File: src/rtl/multicycle_ctrl.sv
// Multi-cycle control FSM: sequences fetch/decode/execute/memory/write-back for
// one instruction at a time, handshaking with instruction and data memories.
module multicycle_ctrl #(
    parameter int TIMEOUT = 16,
    parameter int CNT_W   = 16
) (
    input  logic             clk,
    input  logic             rst,
    input  logic             start,
    input  logic [31:0]      instr,
    input  logic             zero_flag,
    input  logic             imem_ack,
    input  logic             dmem_ack,
    output logic             imem_req,
    output logic             ir_we,
    output logic             pc_we,
    output logic [1:0]       pc_src,
    output logic             rf_we,
    output logic             rf_wsel,
    output logic             wb_sel,
    output logic             alu_src_imm,
    output logic [2:0]       alu_op,
    output logic             dmem_req,
    output logic             dmem_we,
    output logic             busy,
    output logic             halted,
    output logic             illegal_op,
    output logic             bus_err,
    output logic [CNT_W-1:0] instret
);

    localparam int TMO_W = (TIMEOUT > 1) ? $clog2(TIMEOUT + 1) : 1;
    localparam logic [TMO_W-1:0] TMO_LAST = TMO_W'(TIMEOUT - 1);
    localparam logic [TMO_W-1:0] TMO_ONE  = TMO_W'(1);
    localparam logic [CNT_W-1:0] CNT_ONE  = CNT_W'(1);

    localparam logic [5:0] OP_RTYPE = 6'b000000;
    localparam logic [5:0] OP_ADDI  = 6'b001000;
    localparam logic [5:0] OP_LW    = 6'b100011;
    localparam logic [5:0] OP_SW    = 6'b101011;
    localparam logic [5:0] OP_BEQ   = 6'b000100;
    localparam logic [5:0] OP_J     = 6'b000010;
    localparam logic [5:0] OP_HALT  = 6'b111111;

    localparam logic [2:0] ALU_ADD   = 3'd0;
    localparam logic [2:0] ALU_SUB   = 3'd1;
    localparam logic [2:0] ALU_FUNCT = 3'd5;

    localparam logic [1:0] PC_SEQ    = 2'd0;
    localparam logic [1:0] PC_BRANCH = 2'd1;
    localparam logic [1:0] PC_JUMP   = 2'd2;

    typedef enum logic [2:0] {
        S_IDLE   = 3'd0,
        S_FETCH  = 3'd1,
        S_DECODE = 3'd2,
        S_EXEC   = 3'd3,
        S_MEM    = 3'd4,
        S_WB     = 3'd5,
        S_HALT   = 3'd6
    } state_t;

    state_t           state_r;
    logic [5:0]       op_r;
    logic [TMO_W-1:0] tmo_cnt_r;
    logic             retire_s;
    logic             tmo_hit_s;
    logic             unused_s;

    function automatic logic op_legal(input logic [5:0] op);
        case (op)
            OP_RTYPE, OP_ADDI, OP_LW, OP_SW, OP_BEQ, OP_J, OP_HALT: op_legal = 1'b1;
            default: op_legal = 1'b0;
        endcase
    endfunction

    // Only the opcode field is decoded here; the rest of the word feeds the datapath.
    assign unused_s = ^instr[25:0];

    // Retirement and data-memory timeout detection for the current cycle.
    always_comb begin
        retire_s  = 1'b0;
        tmo_hit_s = 1'b0;
        case (state_r)
            S_EXEC: begin
                if (op_r == OP_BEQ || op_r == OP_J || op_r == OP_HALT) begin
                    retire_s = 1'b1;
                end else begin
                    retire_s = 1'b0;
                end
            end
            S_MEM: begin
                // An ack arriving on the last allowed cycle still wins over the timeout.
                if (dmem_ack) begin
                    retire_s = (op_r == OP_SW);
                end else begin
                    tmo_hit_s = (tmo_cnt_r == TMO_LAST);
                end
            end
            S_WB: retire_s = 1'b1;
            default: begin
                retire_s  = 1'b0;
                tmo_hit_s = 1'b0;
            end
        endcase
    end

    // State sequencing, opcode latch, sticky error flags and retire counter.
    always_ff @(posedge clk or negedge rst) begin
        if (!rst) begin
            state_r    <= S_IDLE;
            op_r       <= 6'd0;
            tmo_cnt_r  <= {TMO_W{1'b0}};
            illegal_op <= 1'b0;
            bus_err    <= 1'b0;
            instret    <= {CNT_W{1'b0}};
        end else begin
            if (retire_s) begin
                instret <= instret + CNT_ONE;
            end
            case (state_r)
                S_IDLE: begin
                    if (start) begin
                        state_r <= S_FETCH;
                    end
                end
                S_FETCH: begin
                    if (imem_ack) begin
                        op_r    <= instr[31:26];
                        state_r <= S_DECODE;
                    end
                end
                S_DECODE: begin
                    if (!op_legal(op_r)) begin
                        illegal_op <= 1'b1;
                        state_r    <= S_HALT;
                    end else begin
                        state_r <= S_EXEC;
                    end
                end
                S_EXEC: begin
                    case (op_r)
                        OP_RTYPE, OP_ADDI: state_r <= S_WB;
                        OP_LW, OP_SW:      state_r <= S_MEM;
                        OP_BEQ, OP_J:      state_r <= S_FETCH;
                        OP_HALT:           state_r <= S_HALT;
                        default:           state_r <= S_HALT;
                    endcase
                end
                S_MEM: begin
                    if (dmem_ack) begin
                        tmo_cnt_r <= {TMO_W{1'b0}};
                        state_r   <= (op_r == OP_LW) ? S_WB : S_FETCH;
                    end else if (tmo_hit_s) begin
                        tmo_cnt_r <= {TMO_W{1'b0}};
                        bus_err   <= 1'b1;
                        state_r   <= S_HALT;
                    end else begin
                        tmo_cnt_r <= tmo_cnt_r + TMO_ONE;
                    end
                end
                S_WB:    state_r <= S_FETCH;
                S_HALT:  state_r <= S_HALT;
                default: state_r <= S_IDLE;
            endcase
        end
    end

    // Phase control decode from state and latched opcode.
    always_comb begin
        imem_req    = 1'b0;
        ir_we       = 1'b0;
        pc_we       = 1'b0;
        pc_src      = PC_SEQ;
        rf_we       = 1'b0;
        rf_wsel     = 1'b0;
        wb_sel      = 1'b0;
        alu_src_imm = 1'b0;
        alu_op      = ALU_ADD;
        dmem_req    = 1'b0;
        dmem_we     = 1'b0;
        busy        = (state_r != S_IDLE) && (state_r != S_HALT);
        halted      = (state_r == S_HALT);
        case (state_r)
            S_FETCH: begin
                imem_req = 1'b1;
                if (imem_ack) begin
                    ir_we  = 1'b1;
                    pc_we  = 1'b1;
                    pc_src = PC_SEQ;
                end else begin
                    ir_we = 1'b0;
                    pc_we = 1'b0;
                end
            end
            S_EXEC: begin
                case (op_r)
                    OP_RTYPE: alu_op = ALU_FUNCT;
                    OP_ADDI, OP_LW, OP_SW: begin
                        alu_op      = ALU_ADD;
                        alu_src_imm = 1'b1;
                    end
                    OP_BEQ: begin
                        alu_op = ALU_SUB;
                        pc_src = PC_BRANCH;
                        pc_we  = zero_flag;
                    end
                    OP_J: begin
                        pc_we  = 1'b1;
                        pc_src = PC_JUMP;
                    end
                    default: alu_op = ALU_ADD;
                endcase
            end
            S_MEM: begin
                dmem_req    = 1'b1;
                dmem_we     = (op_r == OP_SW);
                alu_op      = ALU_ADD;
                alu_src_imm = 1'b1;
            end
            S_WB: begin
                rf_we = 1'b1;
                case (op_r)
                    OP_RTYPE: begin
                        rf_wsel = 1'b0;
                        wb_sel  = 1'b0;
                    end
                    OP_ADDI: begin
                        rf_wsel = 1'b1;
                        wb_sel  = 1'b0;
                    end
                    OP_LW: begin
                        rf_wsel = 1'b1;
                        wb_sel  = 1'b1;
                    end
                    default: begin
                        rf_wsel = 1'b0;
                        wb_sel  = 1'b0;
                    end
                endcase
            end
            default: imem_req = 1'b0;
        endcase
    end

endmodule

File: config.mk
export PLATFORM = asap7
export DESIGN_NAME = multicycle_ctrl
export DESIGN_NICKNAME = d
export VERILOG_FILES = /design/src/rtl/multicycle_ctrl.sv
export SDC_FILE = /design/constraint.sdc
export NUM_CORES = 1
export LEC_CHECK = 0
export BUFFER_PORTS_ARGS = -buffer_cell BUFx2_ASAP7_75t_R
export CORE_MARGIN = 1
export CORE_UTILIZATION = 47
export CORNER = BC
export DETAILED_ROUTE_END_ITERATION = 7
export GPL_TIMING_DRIVEN = 0
export PLACE_DENSITY = 0.78
export SETUP_SLACK_MARGIN = 50.0
export SYNTH_ARGS = -nofsm -noshare
export SYNTH_HDL_FRONTEND = slang
export SYNTH_SLANG_ARGS = --single-unit
File: constraint.sdc
# times in ps, capacitances in fF
create_clock -name clk -period 200 [get_ports clk]
set_input_delay 40 -clock clk [delete_from_list [all_inputs] [get_ports clk]]
set_output_delay 40 -clock clk [all_outputs]
set_load 0.5 [all_outputs]
File: asap7_excerpts/config.mk
# From asap7/config.mk (excerpt)
# The design's config.mk overrides what is set with ?=.
export DONT_USE_CELLS          = *x1p*_ASAP7* *xp*_ASAP7*
export DONT_USE_CELLS          += SDF* ICG*
export IO_PLACER_H             ?= M4
export IO_PLACER_V             ?= M5
export MIN_ROUTING_LAYER       ?= M2
export MIN_CLK_ROUTING_LAYER   ?= M4
export MAX_ROUTING_LAYER       ?= M7
File: asap7_excerpts/tech.lef
# From asap7/lef/asap7_tech_1x_201209.lef (excerpt)
LAYER M2
  TYPE ROUTING ;
  DIRECTION HORIZONTAL ;
  WIDTH 0.018 ;
  PITCH 0.045 0.036 ;
END M2
LAYER M3
  TYPE ROUTING ;
  DIRECTION VERTICAL ;
  PITCH 0.036 ;
  WIDTH 0.018 ;
END M3
LAYER M4
  TYPE ROUTING ;
  DIRECTION HORIZONTAL ;
  PITCH 0.048 ;
  WIDTH 0.024 ;
END M4
LAYER M5
  TYPE ROUTING ;
  DIRECTION VERTICAL ;
  PITCH 0.048 ;
  WIDTH 0.024 ;
END M5
LAYER M6
  TYPE ROUTING ;
  DIRECTION HORIZONTAL ;
  PITCH 0.064 ;
  WIDTH 0.032 ;
END M6
LAYER M7
  TYPE ROUTING ;
  DIRECTION VERTICAL ;
  PITCH 0.064 ;
  WIDTH 0.032 ;
  TYPE ROUTING ;
  DIRECTION VERTICAL ;
END M7
# From asap7/lef/asap7sc7p5t_28_R_1x_220121a.lef (excerpt)
SITE asap7sc7p5t
  CLASS CORE ;
  SIZE 0.054 BY 0.270 ;
END asap7sc7p5t
File: asap7_excerpts/setRC.tcl
# From asap7/setRC.tcl (excerpt)
# Resistance in kohm and capacitance in fF, per um of wire. Final timing uses extracted values instead.
set_layer_rc -layer M2 -resistance 4.62311E-02 -capacitance 1.84542E-01
set_layer_rc -layer M3 -resistance 3.63251E-02 -capacitance 1.53955E-01
set_layer_rc -layer M4 -resistance 2.03083E-02 -capacitance 1.89434E-01
set_layer_rc -layer M5 -resistance 1.93005E-02 -capacitance 1.71593E-01
set_layer_rc -layer M6 -resistance 1.18619E-02 -capacitance 1.76146E-01
set_layer_rc -layer M7 -resistance 1.25311E-02 -capacitance 1.47030E-01
set_wire_rc -signal -resistance 3.23151E-02 -capacitance 1.73323E-01
set_wire_rc -clock -resistance 5.13971E-02 -capacitance 1.44549E-01
File: asap7_excerpts/cells.lib
/* Parts of the Liberty data used for synthesis and timing (excerpt, values as in the source). It
   holds, for a selection of cell families, the type with the most total area after synthesis of run
   1. Some cells of the worst setup path after layout of run 1 are included. Some of that path's
   arcs have their delay table, in full. Where several tables fit an arc's edges, the slowest sets
   its delay; tables that set no delay on this path are left out. Units and nominal conditions, the
   same in each file, are given once. Other cells, attributes and tables are omitted. */
/* asap7/lib/NLDM/asap7sc7p5t_AO_RVT_FF_nldm_211120.lib.gz */
library (asap7sc7p5t_AO_RVT_FF_nldm_211120) {
  delay_model : table_lookup;
  capacitive_load_unit (1,ff);
  leakage_power_unit : "1pW";
  time_unit : "1ps";
  voltage_unit : "1V";
  input_threshold_pct_fall : 50;
  input_threshold_pct_rise : 50;
  nom_temperature : 0;
  nom_voltage : 0.77;
  output_threshold_pct_fall : 50;
  output_threshold_pct_rise : 50;
  slew_lower_threshold_pct_fall : 10;
  slew_lower_threshold_pct_rise : 10;
  slew_upper_threshold_pct_fall : 90;
  slew_upper_threshold_pct_rise : 90;
  operating_conditions (PVT_0P77V_0C) {
    process : 1;
    temperature : 0;
    voltage : 0.77;
  }
  lu_table_template (delay_template_7x7_x1) {
    variable_1 : input_net_transition;
    variable_2 : total_output_net_capacitance;
  }
  cell (AO21x1_ASAP7_75t_R) {
    area : 0.08748;
    leakage_power () {
      value : 82.0151;
    }
    pin (Y) {
      direction : output;
      function : "(A1 * A2) + (B)";
    }
    pin (A1) {
      direction : input;
      capacitance : 0.620008;
    }
    pin (A2) {
      direction : input;
      capacitance : 0.634173;
    }
    pin (B) {
      direction : input;
      capacitance : 0.634463;
    }
  }
  cell (AO221x1_ASAP7_75t_R) {
    area : 0.1458;
    pin (Y) {
      direction : output;
      function : "(A1 * A2) + (B1 * B2) + (C)";
      timing () {
        related_pin : "B2";
        timing_sense : positive_unate;
        timing_type : combinational;
        when : "(A1 * !A2 * B1 * !C)";
        cell_rise (delay_template_7x7_x1) {
          index_1 ("5, 10, 20, 40, 80, 160, 320");
          index_2 ("0.72, 1.44, 2.88, 5.76, 11.52, 23.04, 46.08");
          values ( \
            "16.7791, 19.3836, 23.843, 31.8107, 47.0745, 77.2909, 137.613", \
            "17.6585, 20.2573, 24.7158, 32.6866, 47.9592, 78.1731, 138.497", \
            "19.414, 21.9975, 26.491, 34.4556, 49.7075, 79.9064, 140.233", \
            "22.0427, 24.713, 29.2589, 37.3581, 52.6628, 82.8889, 143.211", \
            "26.06, 28.8105, 33.4488, 41.6096, 57.005, 87.3641, 147.68", \
            "31.2625, 34.242, 39.0439, 47.3585, 62.8354, 93.0149, 153.549", \
            "37.4701, 40.7968, 46.0927, 54.7788, 70.4851, 100.965, 161.254" \
          );
        }
      }
    }
    pin (A1) {
      direction : input;
      capacitance : 0.524398;
    }
    pin (A2) {
      direction : input;
      capacitance : 0.490212;
    }
    pin (B1) {
      direction : input;
      capacitance : 0.570435;
    }
    pin (B2) {
      direction : input;
      capacitance : 0.537586;
    }
    pin (C) {
      direction : input;
      capacitance : 0.534412;
    }
  }
}
/* asap7/lib/NLDM/asap7sc7p5t_INVBUF_RVT_FF_nldm_220122.lib.gz */
library (asap7sc7p5t_INVBUF_RVT_FF_nldm_211120) {
  cell (INVx1_ASAP7_75t_R) {
    area : 0.04374;
    leakage_power () {
      value : 32.6162;
    }
    pin (Y) {
      direction : output;
      function : "!A";
    }
    pin (A) {
      direction : input;
      capacitance : 0.683716;
    }
  }
}
/* asap7/lib/NLDM/asap7sc7p5t_SIMPLE_RVT_FF_nldm_211120.lib.gz */
library (asap7sc7p5t_SIMPLE_RVT_FF_nldm_250407) {
  lu_table_template (delay_template_7x7) {
    variable_1 : input_net_transition;
    variable_2 : total_output_net_capacitance;
  }
  cell (AND2x2_ASAP7_75t_R) {
    area : 0.08748;
    pin (Y) {
      direction : output;
      function : "(A * B)";
      timing () {
        related_pin : "A";
        timing_sense : positive_unate;
        timing_type : combinational;
        cell_rise (delay_template_7x7) {
          index_1 ("5, 10, 20, 40, 80, 160, 320");
          index_2 ("1.44, 2.88, 5.76, 11.52, 23.04, 46.08, 92.16");
          values ( \
            "14.6598, 17.17, 21.5001, 29.4075, 44.7369, 75.1888, 135.979", \
            "15.6383, 18.1461, 22.4705, 30.3905, 45.7243, 76.1816, 136.974", \
            "17.3846, 19.9057, 24.2429, 32.1739, 47.51, 77.9639, 138.773", \
            "19.8962, 22.4671, 26.8813, 34.9042, 50.2666, 80.7151, 141.524", \
            "23.2849, 25.939, 30.4172, 38.4643, 53.8928, 84.4278, 145.21", \
            "27.1954, 30.0272, 34.6335, 42.7842, 58.2199, 88.7112, 149.591", \
            "30.6448, 33.8535, 38.8418, 47.1981, 62.8445, 93.355, 154.276" \
          );
        }
      }
    }
    pin (A) {
      direction : input;
      capacitance : 0.565527;
    }
    pin (B) {
      direction : input;
      capacitance : 0.577011;
    }
  }
}
/* asap7/lib/NLDM/asap7sc7p5t_SEQ_RVT_FF_nldm_220123.lib */
library (asap7sc7p5t_SEQ_RVT_FF_nldm_220123) {
  cell (DFFASRHQNx1_ASAP7_75t_R) {
    area : 0.37908;
    leakage_power () {
      value : 190.671;
    }
    pin (QN) {
      direction : output;
      function : "IQN";
    }
    pin (CLK) {
      direction : input;
      capacitance : 0.503152;
    }
    pin (D) {
      direction : input;
      capacitance : 0.623429;
    }
    pin (RESETN) {
      direction : input;
      capacitance : 0.802909;
    }
    pin (SETN) {
      direction : input;
      capacitance : 1.16446;
    }
    ff (IQN,IQNN) {
      clear : "!SETN";
      clocked_on : "CLK";
      next_state : "!D";
      preset : "!RESETN";
    }
  }
}
# Yosys cells after proc, flatten, opt, wreduce, memory -nomap -nowiden
# Index checks and enable logic that the tools add are counted.
# Widths: inputs -> output; s select.
classes:
  add_sub_neg: 2
  eq_ne: 17
  n_mux: 35
  bitwise: 2
  n_reduce_logical: 16
ops:
  columns: ["op", "n"]
  rows:
  - ["$mux 3", 7]
  - ["$pmux 3 s7", 1]
  - ["$eq 6x6->1 const B", 3]
  - ["$mux 1", 17]
  - ["$add 16x1->16 const B", 1]
  - ["$mux 5", 2]
  - ["$eq 3x3->1 const B", 3]
  - ["$pmux 3 s3", 1]
  - ["$reduce_or 2->1", 4]
  - ["$reduce_or 7->1", 1]
  - ["$eq 3x2->1 const B", 2]
  - ["$eq 6x2->1 const B", 1]
  - ["$eq 6x3->1 const B", 1]
  - ["$eq 6x4->1 const B", 1]
  - ["$logic_not 6->1", 1]
  - ["$ne 3x3->1 const B", 2]
  - ["$pmux 1 s2", 3]
  - ["$pmux 3 s2", 1]
  - ["$reduce_and 3->1", 2]
  - ["$add 5x1->5 const B", 1]
  - ["$eq 5x4->1 const B", 1]
  - ["$ne 2x2->1 const B", 2]
  - ["$pmux 2 s2", 1]
  - ["$reduce_and 2->1", 2]
  - ["9 further kinds", 11]
totals:
  register_bits: 32
  input_bits: 38
  out_inout_bits: 34

# Logic depth before layout (Yosys ltp)
# Gate-level depths: netlist of run 1.
depth:
  word_depth: 6
  ltp_mapped: 8
  mapped_depth_nobuf: 5

# Least setup slack after synthesis of run 1
# OpenSTA, ideal clock, no wires.
synth_timing:
  path_kind: "reg2reg"
  from: "reg op_r[2]"
  to: "reg instret[6]"
  setup_ps: 15.2
  t_arrival_ps: 203.5
  required_ps: 184.8
  slack_ps: -18.7
  path_stages_with_launch: 7
  path_buffers: 1
  path_cell_list: "DFFASRHQNx1 XOR2x2 AO32x1 AOI221x1 BUFx6f OR4x2 XNOR2x1"
synth_via:
  elab_chain_cells: 5
  elab_cells_between_ends: 9
  classes_between: "eq/ne: 4; mux: 3; reduce/logical: 2"
synth_rtl:
  columns: ["element", "line", "source"]
  rows:
  - ["start, declared", "64", "logic [5:0] op_r;"]
  - ["start signal, assigned", "129", "op_r <= instr[31:26];"]
  - ["$eq 6x3->1 / $eq 6x2->1 (equally long branches)", "86", "if (op_r == OP_BEQ || op_r == OP_J || op_r == OP_HALT) begin"]
  - ["$logic_or 1x1->1 (2 in a row)", "86", null]
  - ["$mux 1", "86", null]
  - ["$pmux 1 s3 *", "84", "case (state_r)"]
  - ["end signal, assigned", "116", "instret <= {CNT_W{1'b0}};"]
  - ["end signal, assigned", "119", "instret <= instret + CNT_ONE;"]
  - ["end, declared", "29", "output logic [CNT_W-1:0] instret"]
# Mark *: on every way between the ends. The rest lies on a longest branch, timed or not.
# A chain may end at the register's enable or synchronous reset.

# Final worst setup path of run 1
layout_timing:
  from: "reg op_r[0]"
  to: "out pc_we"
layout_via:
  elab_chain_cells: 3
  elab_cells_between_ends: 4
  classes_between: "eq/ne: 2; mux: 2"
layout_rtl:
  columns: ["element", "line", "source"]
  rows:
  - ["$eq 6x2->1 / $eq 6x3->1 (equally long branches)", "197", "case (op_r)"]
  - ["$pmux 1 s2 *", "197", null]
  - ["$pmux 1 s2 *", "184", "case (state_r)"]
  - ["end, declared", "16", "output logic pc_we,"]
# Marks and branches as above.

# The excerpt's cells in the synthesized netlist of run 1
synth_cells_by_type:
  columns: ["lib_cell", "n", "area_um2"]
  rows:
  - ["DFFASRHQNx1", 32, 12.131]
  - ["AO21x1", 16, 1.400]
  - ["INVx1", 30, 1.312]
  - ["AND2x2", 14, 1.225]
  - ["AO221x1", 2, 0.292]
  - ["types not in the excerpt (30)", 103, 11.620]
  - ["all cells", 197, 27.979]

# Worst setup path after layout of run 1, arc by arc
# Extracted parasitics: loads include the wires, and delays are computed at the effective capacitance, not at the whole load.
layout_launch:
  path_kind: "reg2out"
  launch_clk_at_ps: 37.7
layout_arcs:
  columns: ["lib_cell", "pins", "edges", "wire_delay_in_ps", "input_slew_ps", "fanout", "load_fF", "arc_delay_ps", "t_out_ps"]
  rows:
  - ["DFFASRHQNx1", "CLK->QN", "rise->rise", 0.0, 23.4, 3, 2.31, 48.8, 86.5]
  - ["AND4x2", "B->Y", "rise->rise", 0.1, 24.1, 5, 3.86, 33.6, 120.3]
  - ["AND3x1", "B->Y", "rise->rise", 0.8, 20.3, 2, 1.60, 22.7, 143.7]
  - ["AND2x2", "A->Y", "rise->rise", 0.1, 14.4, 2, 1.48, 16.4, 160.3]
  - ["AO221x1", "B2->Y", "rise->rise", 0.1, 8.7, 1, 0.90, 18.0, 178.4]
  - ["BUFx3", "A->Y", "rise->rise", 0.1, 10.8, 1, 0.73, 12.5, 191.0]
layout_capture:
  t_arrival_ps: 191.1
  required_ps: 160.0
  slack_ps: -31.1

==> flow_summary.json, run 1 <==
{
  "run_status": "complete, but fails checks",
  "violations": "setup timing",
  "fin_ws_ps": -31.1,
  "worstMarginPinSlew_ps": 115,
  "timing.fmax_ghz": 4.33,
  "synth.area.top_cells": "DFFASRHQNx1, AO21x1, INVx1",
  "max_cap_viol_count": 0,
  "dr.pass1.iters": 4,
  "synth_top_area_share_pct": 43.4,
  "clkLatencyLatePin_ps": 38,
  "vias_per_cell": 6.24,
  "fillerInstances": 243,
  "grt_pass1_wl_mm": 1.06,
  "clock_path_buffers": 2,
  "power.switching_uw": 102,
  "grt_pass1_vias": 2372,
  "hold-worst-slack_ps": 13.6,
  "antenna_cells": 0,
  "syn-mean-instance-area_um2": 0.142,
  "dpl_cell_area_um2": 34.3,
  "synthCells": 197,
  "max-vdd-ir-drop_mv": 3.28,
  "yosysMostFrequentCell": "DFFASRHQNx1",
  "cts.sinks": 32,
  "grt_max_degree": 33,
  "swShare_pct": 29.9,
  "worst_setup_path_start_kind": "flip-flop",
  "hold_buffers": 0,
  "die_width_um": 9.72,
  "finalHoldViolCount": 0,
  "yosys_warnings": 1,
  "syn_area_um2": 28.0,
  "ys_seq_elements": 32,
  "synthTopCellsByCount": "DFFASRHQNx1, INVx1, AO21x1",
  "internal-power_uw": 240,
  "crit_fanout": 5,
  "dp_hpwl_um": 395,
  "placementRows": 28,
  "postSynth.asyncResetShare_pct": 100,
  "clkSlewWorstSetupHoldPaths_ps": 23,
  "grt_usage_pct": 8.41,
  "critical_path_arrival_ps": 191,
  "period_share_pct": 116,
  "rsz0062_at_grt": "true",
  "slew_violations": 0,
  "cts_max_level": 2,
  "grt_remaining_overflow": 0,
  "drtIter0Drc": 47,
  "ys.flop_type": "DFFASRHQNx1",
  "gp_congestion": 0.528,
  "start_util_pct": 48.3,
  "multi_input_area_um2": 14.6,
  "dieHeight_um": 9.72,
  "setup_viol": 36,
  "drc": 0,
  "maxSlewHeadroom_pct": 64.0,
  "fin_area_um2": 45.5,
  "worstPathRequired_ps": 160,
  "min-delay-path-class": "primary input to flip-flop",
  "powerDensity_nw_per_um2": 7520,
  "final_layout_size_suffix_gt1_share_pct": 55.6,
  "cts_tree": "done",
  "finalSetupTns_ps": -703,
  "die-area_um2": 94.4,
  "drt_wl_total_um": 740,
  "yosysUniqueCellTypes": 35,
  "io_pins": 72,
  "numPortBuffers": 43,
  "yosysTopAreaCell": "DFFASRHQNx1",
  "crit_path_end_kind": "output pin",
  "clockPowerShare_pct": 47.5,
  "p_leak_uw": 0.0369,
  "area_growth_pct": 62.6,
  "fin_crit_ps": 231,
  "core-area_um2": 58.0,
  "root_buffer": "BUFx2",
  "ys_seq_area_share_pct": 43.4,
  "wl_per_cell_um": 1.77,
  "p_seq_share_pct": 45.9,
  "cts_buffers": 5,
  "vias": 2616,
  "final_nets": 400,
  "area.sequential_um2": 12.1,
  "antenna_left": 0,
  "combPwrFrac_pct": 6.7,
  "fin_skew_ps": 2.98,
  "critPathKind": "flip-flop to output pin"
}
repair_timing:
action,in CTS,in global routing
pin swaps,32,22
setup buffers,62,22
endpoints found under the setup margin,60,64
gates resized for setup,69,26
cloned,0,0
routing by layer:
layer	global-route usage [%]	wire, um	share of wire, %	vias to the layer above
M3	18.7	408	55	193
M1	-	-	-	948
M7	0	0	0	-
M6	0	0	0	0
M4	2.45	71	9.6	36
M5	2.37	21	2.8	0
M2	17.0	239	32	1439
cells by family after synthesis:
| kind of cell | synth area share, % |
|---|---|
| simple gates | 24.0 |
| compound gates | 16.0 |
| buf+inv | 7.97 |
| flops | 43.4 |
| xor+xnor | 8.34 |
| other cells | 0.313 |
critical path, cell delays in order (launching register included):
cell and delay [ps]:
DFFASRHQNx1 49, AND4x2 34, AND3x1 23, AND2x2 16, AO221x1 18, BUFx3 13
final timing paths:
kind | startpoint | to | slack, ps | cells after the start
setup / recovery | op_r[0]$_DFFE_PN0P_ | pc_we | -31 | 5
hold / removal | instr[31] | op_r[5]$_DFFE_PN0P_ | 14 | 2
setup reg to reg | op_r[1]$_DFFE_PN0P_ | instret[6]$_DFFE_PN0P_ | -29 | 6
hold reg to reg | illegal_op$_DFFE_PN0P_ | illegal_op$_DFFE_PN0P_ | 39 | 1
max in group asynchronous | rst | state_r[2]$_DFFE_PN0P_ | 157 | 1
min in group asynchronous | rst | instret[6]$_DFFE_PN0P_ | 15 | 1
flip-flops by register name, summed over array words and instances, names as in the netlist:
| name | flops |
|---|---|
| instret | 16 |
| tmo_cnt_r | 5 |
| state_r | 3 |
| op_r | 6 |
| illegal_op | 1 |
| bus_err | 1 |
power groups by stage:
| stage | Sequential, uW | Combinational, uW | Clock [uW] |
|---|---|---|---|
| after detailed placement | 162 | 20.4 | 0 |
| final | 157 | 22.8 | 162 |
| after global routing | 157 | 24.1 | 171 |
| after CTS | 157 | 21.2 | 163 |
| after global placement | 162 | 20.3 | 0 |
| after floorplan | 162 | 10.4 | 0 |
final cells by class:
class / instances / share of cell area [%]
Tap cell: 56 / 3.59
Inverter: 31 / 3.46
Multi-Input combinational cell: 123 / 32.1
Clock buffer: 7 / 1.47
Tie cell: 33 / 3.17
Timing Repair Buffer: 127 / 27.1
Clock inverter: 1 / 0.160
Sequential cell: 32 / 26.7
Buffer: 9 / 2.31
placed cells by master, fill, tap and decap left out, types with 5 or more instances in the layout:
| cell type | count |
|---|---|
| AO21x1 | 16 |
| OR3x1 | 5 |
| AND3x1 | 11 |
| BUFx2 | 23 |
| NOR2x1 | 5 |
| XNOR2x2 | 6 |
| AND2x2 | 8 |
| INVx1 | 19 |
| BUFx6f | 26 |
| DFFASRHQNx1 | 32 |
| XNOR2x1 | 6 |
| AND2x4 | 6 |
| INVx2 | 11 |
| BUFx3 | 91 |
| OAI21x1 | 6 |
| OA21x2 | 7 |
| TIEHIx1 | 32 |
through the flow:
step	utilization, %	worst slack (ps)	power [uW]	cells
6_report	78.5	-31.1	342	419
4_1_cts	73.3	-28.8	341	397
3_3_place_gp	59.1	-31.2	183	327
2_1_floorplan	-	-15.6	173	228
3_5_place_dp	59.1	-32.8	183	327
5_1_grt	78.5	-36.8	352	419
Power figures use the tool's default switching activity.
==> inputs of run 2 (changes only) <==
Settings changed: PLACE_DENSITY 0.78 to 0.85.
==> flow_summary.json, run 2 (synthesis gave the netlist of run 1 again) <==
{
  "run_status": "complete, but fails checks",
  "violations": "setup timing",
  "fin_skew_ps": 3.57,
  "grt_remaining_overflow": 0,
  "wl_per_cell_um": 1.71,
  "dr.pass1.iters": 4,
  "place_ws_ps": -34.1,
  "hold_buffers": 0,
  "crit_path_end_kind": "output pin",
  "drc": 0,
  "critPathKind": "flip-flop to output pin",
  "setup_viol": 31,
  "gp_congestion": 0.545,
  "antenna_left": 0,
  "p_seq_share_pct": 45.9,
  "internal-power_uw": 239,
  "power.switching_uw": 102,
  "p_leak_uw": 0.0371,
  "worstPathRequired_ps": 160,
  "reg_top3": "instret x16, op_r x6, tmo_cnt_r x5",
  "drtIter0Drc": 17,
  "mostFrequentLayoutCells": "BUFx3, DFFASRHQNx1, TIEHIx1",
  "m3_length_um": 384,
  "grt_pass1_wl_mm": 1.04,
  "powerDensity_nw_per_um2": 7530,
  "hold_start": "instr[26]",
  "antenna_cells": 0,
  "power_uw": 342,
  "io_pins": 72,
  "clock_path_buffers": 2,
  "critical_path_arrival_ps": 191,
  "combPwrFrac_pct": 6.4,
  "drt_wl_total_um": 707,
  "start_util_pct": 48.3,
  "dieHeight_um": 9.72,
  "grt_pass1_vias": 2277,
  "max_cap_viol_count": 0,
  "dp_hpwl_um": 394,
  "worstMarginPinSlew_ps": 112,
  "vias_per_cell": 6.08,
  "core-area_um2": 58.0,
  "root_buffer": "BUFx2",
  "final_common_cell": "BUFx3",
  "area_growth_pct": 62.2,
  "clockPowerShare_pct": 47.7,
  "final_layout_size_suffix_gt1_share_pct": 55.3,
  "swShare_pct": 29.9,
  "reg2reg_from": "op_r[2]$_DFFE_PN0P_",
  "largest_reg_flops": 16,
  "die-area_um2": 94.4,
  "cts_buffers": 5,
  "maxSlewHeadroom_pct": 65.1,
  "cts_tree": "done",
  "grt_max_degree": 33,
  "max-vdd-ir-drop_mv": 3.07,
  "grt_usage_pct": 8.33,
  "cts.sinks": 32,
  "min-delay-path-class": "primary input to flip-flop",
  "crit_fanout": 3,
  "numPortBuffers": 43,
  "m4_length_um": 65,
  "utilization_pct": 78.3,
  "fillerInstances": 242,
  "period_share_pct": 116,
  "worst_setup_path_start_kind": "flip-flop",
  "cp-startpoint": "state_r[1]$_DFFE_PN0P_",
  "fin_crit_ps": 231,
  "placementRows": 28,
  "regMostFlops": "instret",
  "cts_max_level": 2,
  "drt-m2-wl_um": 227,
  "final_nets": 395,
  "hold-worst-slack_ps": 13.7,
  "slew_violations": 0,
  "vias": 2517,
  "timing.fmax_ghz": 4.32,
  "die_width_um": 9.72,
  "finalHoldViolCount": 0,
  "rsz0062_at_grt": "true",
  "fin_ws_ps": -31.4,
  "clkLatencyLatePin_ps": 38,
  "clkSlewWorstSetupHoldPaths_ps": 23
}
-- run 2: cell count changes in the layout (fill, tap and decap cells not counted), sizes merged --
cell | previous run | this run
BUF | 143 | 138
-- run 2: area by class of cell --
cell class	instances	area, um^2	area share (%)
well taps	56	1.63	3.60
inverters	31	1.59	3.50
flip-flops and latches	32	12.1	26.7
repair buffers	122	12.0	26.5
plain buffers	9	1.11	2.44
clock inverters	1	0.0729	0.161
tie cells	33	1.44	3.18
multi-input cells	123	14.7	32.4
clock buffers	7	0.671	1.48
-- run 2: metrics by stage --
step,area (um^2),std cells,TNS [ps]
floorplan,29.5,228,-141
detailed placement,34.3,327,-395
CTS,41.8,390,-463
global placement,34.3,327,-360
finish,45.4,414,-661
global route,45.4,414,-785
-- run 2: metal layers --
metal / vias to the layer above / part of all wire [%] / GRT usage, %
M7: - / 0 / 0
M3: 187 / 54 / 17.6
M1: 938 / - / -
M5: 0 / 4.2 / 3.56
M2: 1356 / 32 / 17.2
M4: 36 / 9.2 / 2.15
M6: 0 / 0 / 0
-- run 2: power groups by stage --
stage                     Combinational, uW  Clock, uW  Sequential [uW]
after floorplan                        10.4          0              162
after global placement                 20.4          0              162
after detailed placement               20.5          0              162
after CTS                              21.3        163              157
after global routing                   23.1        170              157
final                                  21.9        163              157
-- run 2: final timing paths --
check | endpoint | slack, ps | depth (start not counted)
min reg2reg | illegal_op$_DFFE_PN0P_ | 38 | 1
max reg2reg | instret[8]$_DFFE_PN0P_ | -28 | 8
min | op_r[0]$_DFFE_PN0P_ | 14 | 2
max in group asynchronous | illegal_op$_DFFE_PN0P_ | 159 | 1
max | pc_we | -31 | 6
min in group asynchronous | instret[7]$_DFFE_PN0P_ | 15 | 1
-- run 2: repair_timing --
| action | in CTS | in global routing |
|---|---|---|
| endpoints found under the setup margin | 60 | 64 |
| pin swaps | 32 | 18 |
| setup buffers | 55 | 24 |
| gates resized for setup | 55 | 38 |
-- run 2: critical path: stages (launching register included) --
cell and delay, ps:
DFFASRHQNx1 53, INVx2 12, AND3x4 23, AND2x2 15, AND3x1 20, AO221x1 17
BUFx3 12
==> inputs of run 3 (changes only) <==
Settings changed: ABC_AREA set to 1, CORE_UTILIZATION 47 to 48.
==> flow_summary.json, run 3 <==
{
  "gp_congestion": 0.558,
  "ys_seq_area_share_pct": 38.0,
  "final_common_cell": "BUFx3",
  "reg_top3": "instret x16, op_r x6, tmo_cnt_r x5",
  "rsz0062_at_grt": "true",
  "vias": 2754,
  "place_ws_ps": -25.1,
  "grt_usage_pct": 8.72,
  "numPortBuffers": 44,
  "yosysUniqueCellTypes": 32,
  "critical_path_arrival_ps": 195,
  "internal-power_uw": 1040,
  "root_buffer": "BUFx2",
  "core-area_um2": 63.4,
  "worst_setup_path_start_kind": "flip-flop",
  "p_leak_uw": 0.0325,
  "synthCells": 246,
  "min-delay-path-class": "primary input to flip-flop",
  "cts.sinks": 32,
  "die-area_um2": 103,
  "dr.pass1.iters": 2,
  "yosysMostFrequentCell": "NOR2x1",
  "final_layout_size_suffix_gt1_share_pct": 51.6,
  "drt_wl_total_um": 741,
  "ys_seq_elements": 32,
  "regMostFlops": "instret",
  "worstMarginPinSlew_ps": 108,
  "grt_pass1_wl_mm": 1.14,
  "dieHeight_um": 10.2,
  "worstPathRequired_ps": 160,
  "powerDensity_nw_per_um2": 35400,
  "worst_r2r_path_depth": 11,
  "postSynth.asyncResetShare_pct": 100,
  "clkSlewWorstSetupHoldPaths_ps": 21,
  "cts_max_level": 2,
  "m3_length_um": 402,
  "hold_path_end": "op_r[1]$_DFFE_PN0P_",
  "syn_area_um2": 31.9,
  "grt_remaining_overflow": 0,
  "clock_path_buffers": 2,
  "combPwrFrac_pct": 69.5,
  "finalHoldViolCount": 0,
  "cts_buffers": 5,
  "largest_reg_flops": 16,
  "synth.area.top_cells": "DFFASRHQNx1, NOR2x1, INVx1",
  "slew_violations": 0,
  "drc": 0,
  "grt_pass1_vias": 2637,
  "crit_path_end_kind": "output pin",
  "start_util_pct": 50.3,
  "yosys_warnings": 1,
  "p_seq_share_pct": 21.8,
  "clockPowerShare_pct": 8.7,
  "final_nets": 451,
  "area_growth_pct": 55.6,
  "yosysTopAreaCell": "DFFASRHQNx1",
  "timing.rr.end": "instret[5]$_DFFE_PN0P_",
  "hold_path_depth": 2,
  "violations": "setup timing",
  "placementRows": 29,
  "antenna_left": 0,
  "max-vdd-ir-drop_mv": 8.27,
  "swShare_pct": 40.6,
  "reg2reg_from": "op_r[5]$_DFFE_PN0P_",
  "crit_fanout": 3,
  "setup_viol": 34,
  "period_share_pct": 118,
  "maxSlewHeadroom_pct": 66.2,
  "fin_crit_ps": 235,
  "ys.flop_type": "DFFASRHQNx1",
  "drt-m2-wl_um": 238,
  "power_uw": 1760,
  "io_pins": 72,
  "hold_start": "instr[27]",
  "timing.fmax_ghz": 4.25,
  "cp-startpoint": "op_r[4]$_DFFE_PN0P_",
  "max_cap_viol_count": 0,
  "syn-mean-instance-area_um2": 0.130,
  "fin_skew_ps": 3.07,
  "antenna_cells": 0,
  "reg2reg_slack_ps": -27,
  "mostFrequentLayoutCells": "BUFx3, NOR2x1, DFFASRHQNx1, TIEHIx1, INVx1",
  "synthTopCellsByCount": "NOR2x1, INVx1, DFFASRHQNx1",
  "run_status": "complete, but fails checks",
  "synth_top_area_share_pct": 38.0,
  "m4_length_um": 80,
  "die_width_um": 10.2,
  "fin_ws_ps": -35.0,
  "grt_max_degree": 33,
  "critPathKind": "flip-flop to output pin",
  "power.switching_uw": 712,
  "cts_tree": "done",
  "drtIter0Drc": 42,
  "dp_hpwl_um": 458,
  "vias_per_cell": 5.85,
  "top_layer": "M5",
  "wl_per_cell_um": 1.57,
  "clkLatencyLatePin_ps": 37
}
-- run 3: changes by cell type after synthesis, moves of 5 or more --
cell     before  now
AND2x2       14    8
XNOR2x1       6    0
NAND2x2       0    7
NAND3x1       1    7
XNOR2x2       6    1
OR3x1         5    0
OAI21x1       6   12
NOR2x1        5   44
NAND2x1       8   21
AOI21x1       3   12
INVx1        30   42
-- run 3: stage by stage --
stage / std cells / util [%] / TNS (ps) / instance area [um^2] / hold slack, ps
2_1_floorplan: 277 / - / -35.2 / 33.8 / 23.1
3_3_place_gp: 379 / 61.0 / -221 / 38.7 / 37.5
3_5_place_dp: 379 / 61.0 / -256 / 38.7 / 37.9
4_1_cts: 447 / 73.1 / -450 / 46.3 / 12.4
5_1_grt: 471 / 78.3 / -857 / 49.6 / 10.8
6_report: 471 / 78.3 / -660 / 49.6 / 13.1
-- run 3: worst max-delay path, stage by stage (launching register included) --
cell and delay [ps]:
DFFASRHQNx1 52, INVx1 15, NOR2x1 13, NAND2x1 17
NOR2x1 13, AND2x2 18, AO21x1 16, BUFx3 12
-- run 3: cells by family after synthesis --
| group | count (synthesis) | share of synthesized area, % |
|---|---|---|
| and+or+nand+nor | 106 | 32.7 |
| other | 2 | 0.274 |
| xor gates and xnor gates | 7 | 3.52 |
| DFF | 32 | 38.0 |
| AOI/OAI and AO/OA | 50 | 17.3 |
| buffers and inverters | 49 | 8.18 |
-- run 3: final cells by class --
| type | instances | area (um^2) |
|---|---|---|
| Tap cell | 58 | 1.69 |
| Timing Repair Buffer | 129 | 12.1 |
| Buffer | 5 | 0.714 |
| Fill cell | 290 | 13.8 |
| Inverter | 44 | 2.33 |
| Clock buffer | 7 | 0.671 |
| Multi-Input combinational cell | 163 | 18.5 |
| Tie cell | 33 | 1.44 |
| Sequential cell | 32 | 12.1 |
-- run 3: power by group through the flow --
stage | clock [uW] | sequential [uW] | combinational [uW]
after floorplan | 0 | 400 | 593
after global placement | 0 | 409 | 696
after detailed placement | 0 | 412 | 707
after CTS | 153 | 380 | 1050
after global routing | 161 | 387 | 1260
final | 153 | 382 | 1220
-- run 3: what timing repair did --
action,4_1_cts,5_1_grt
endpoints found under the setup margin,62,64
setup buffers,60,23
pin swaps,28,19
gates resized for setup,56,27
hold buffers,0,0
cloned,1,1
-- run 3: layer usage --
metal / GRT usage [%] / vias to the layer above
M7: 0 / -
M6: 0 / 0
M5: 2.18 / 0
M4: 3.51 / 21
M3: 19.6 / 157
M2: 16.9 / 1506
M1: - / 1070
-- run 3: worst max-delay path by stage --
stage | to | cells after the start
after CTS | alu_src_imm | 7
after global routing | pc_we | 7
after global placement | instret[8]$_DFFE_PN0P_ | 8
final | rf_wsel | 7
after detailed placement | instret[8]$_DFFE_PN0P_ | 8
after floorplan | instret[12]$_DFFE_PN0P_ | 8
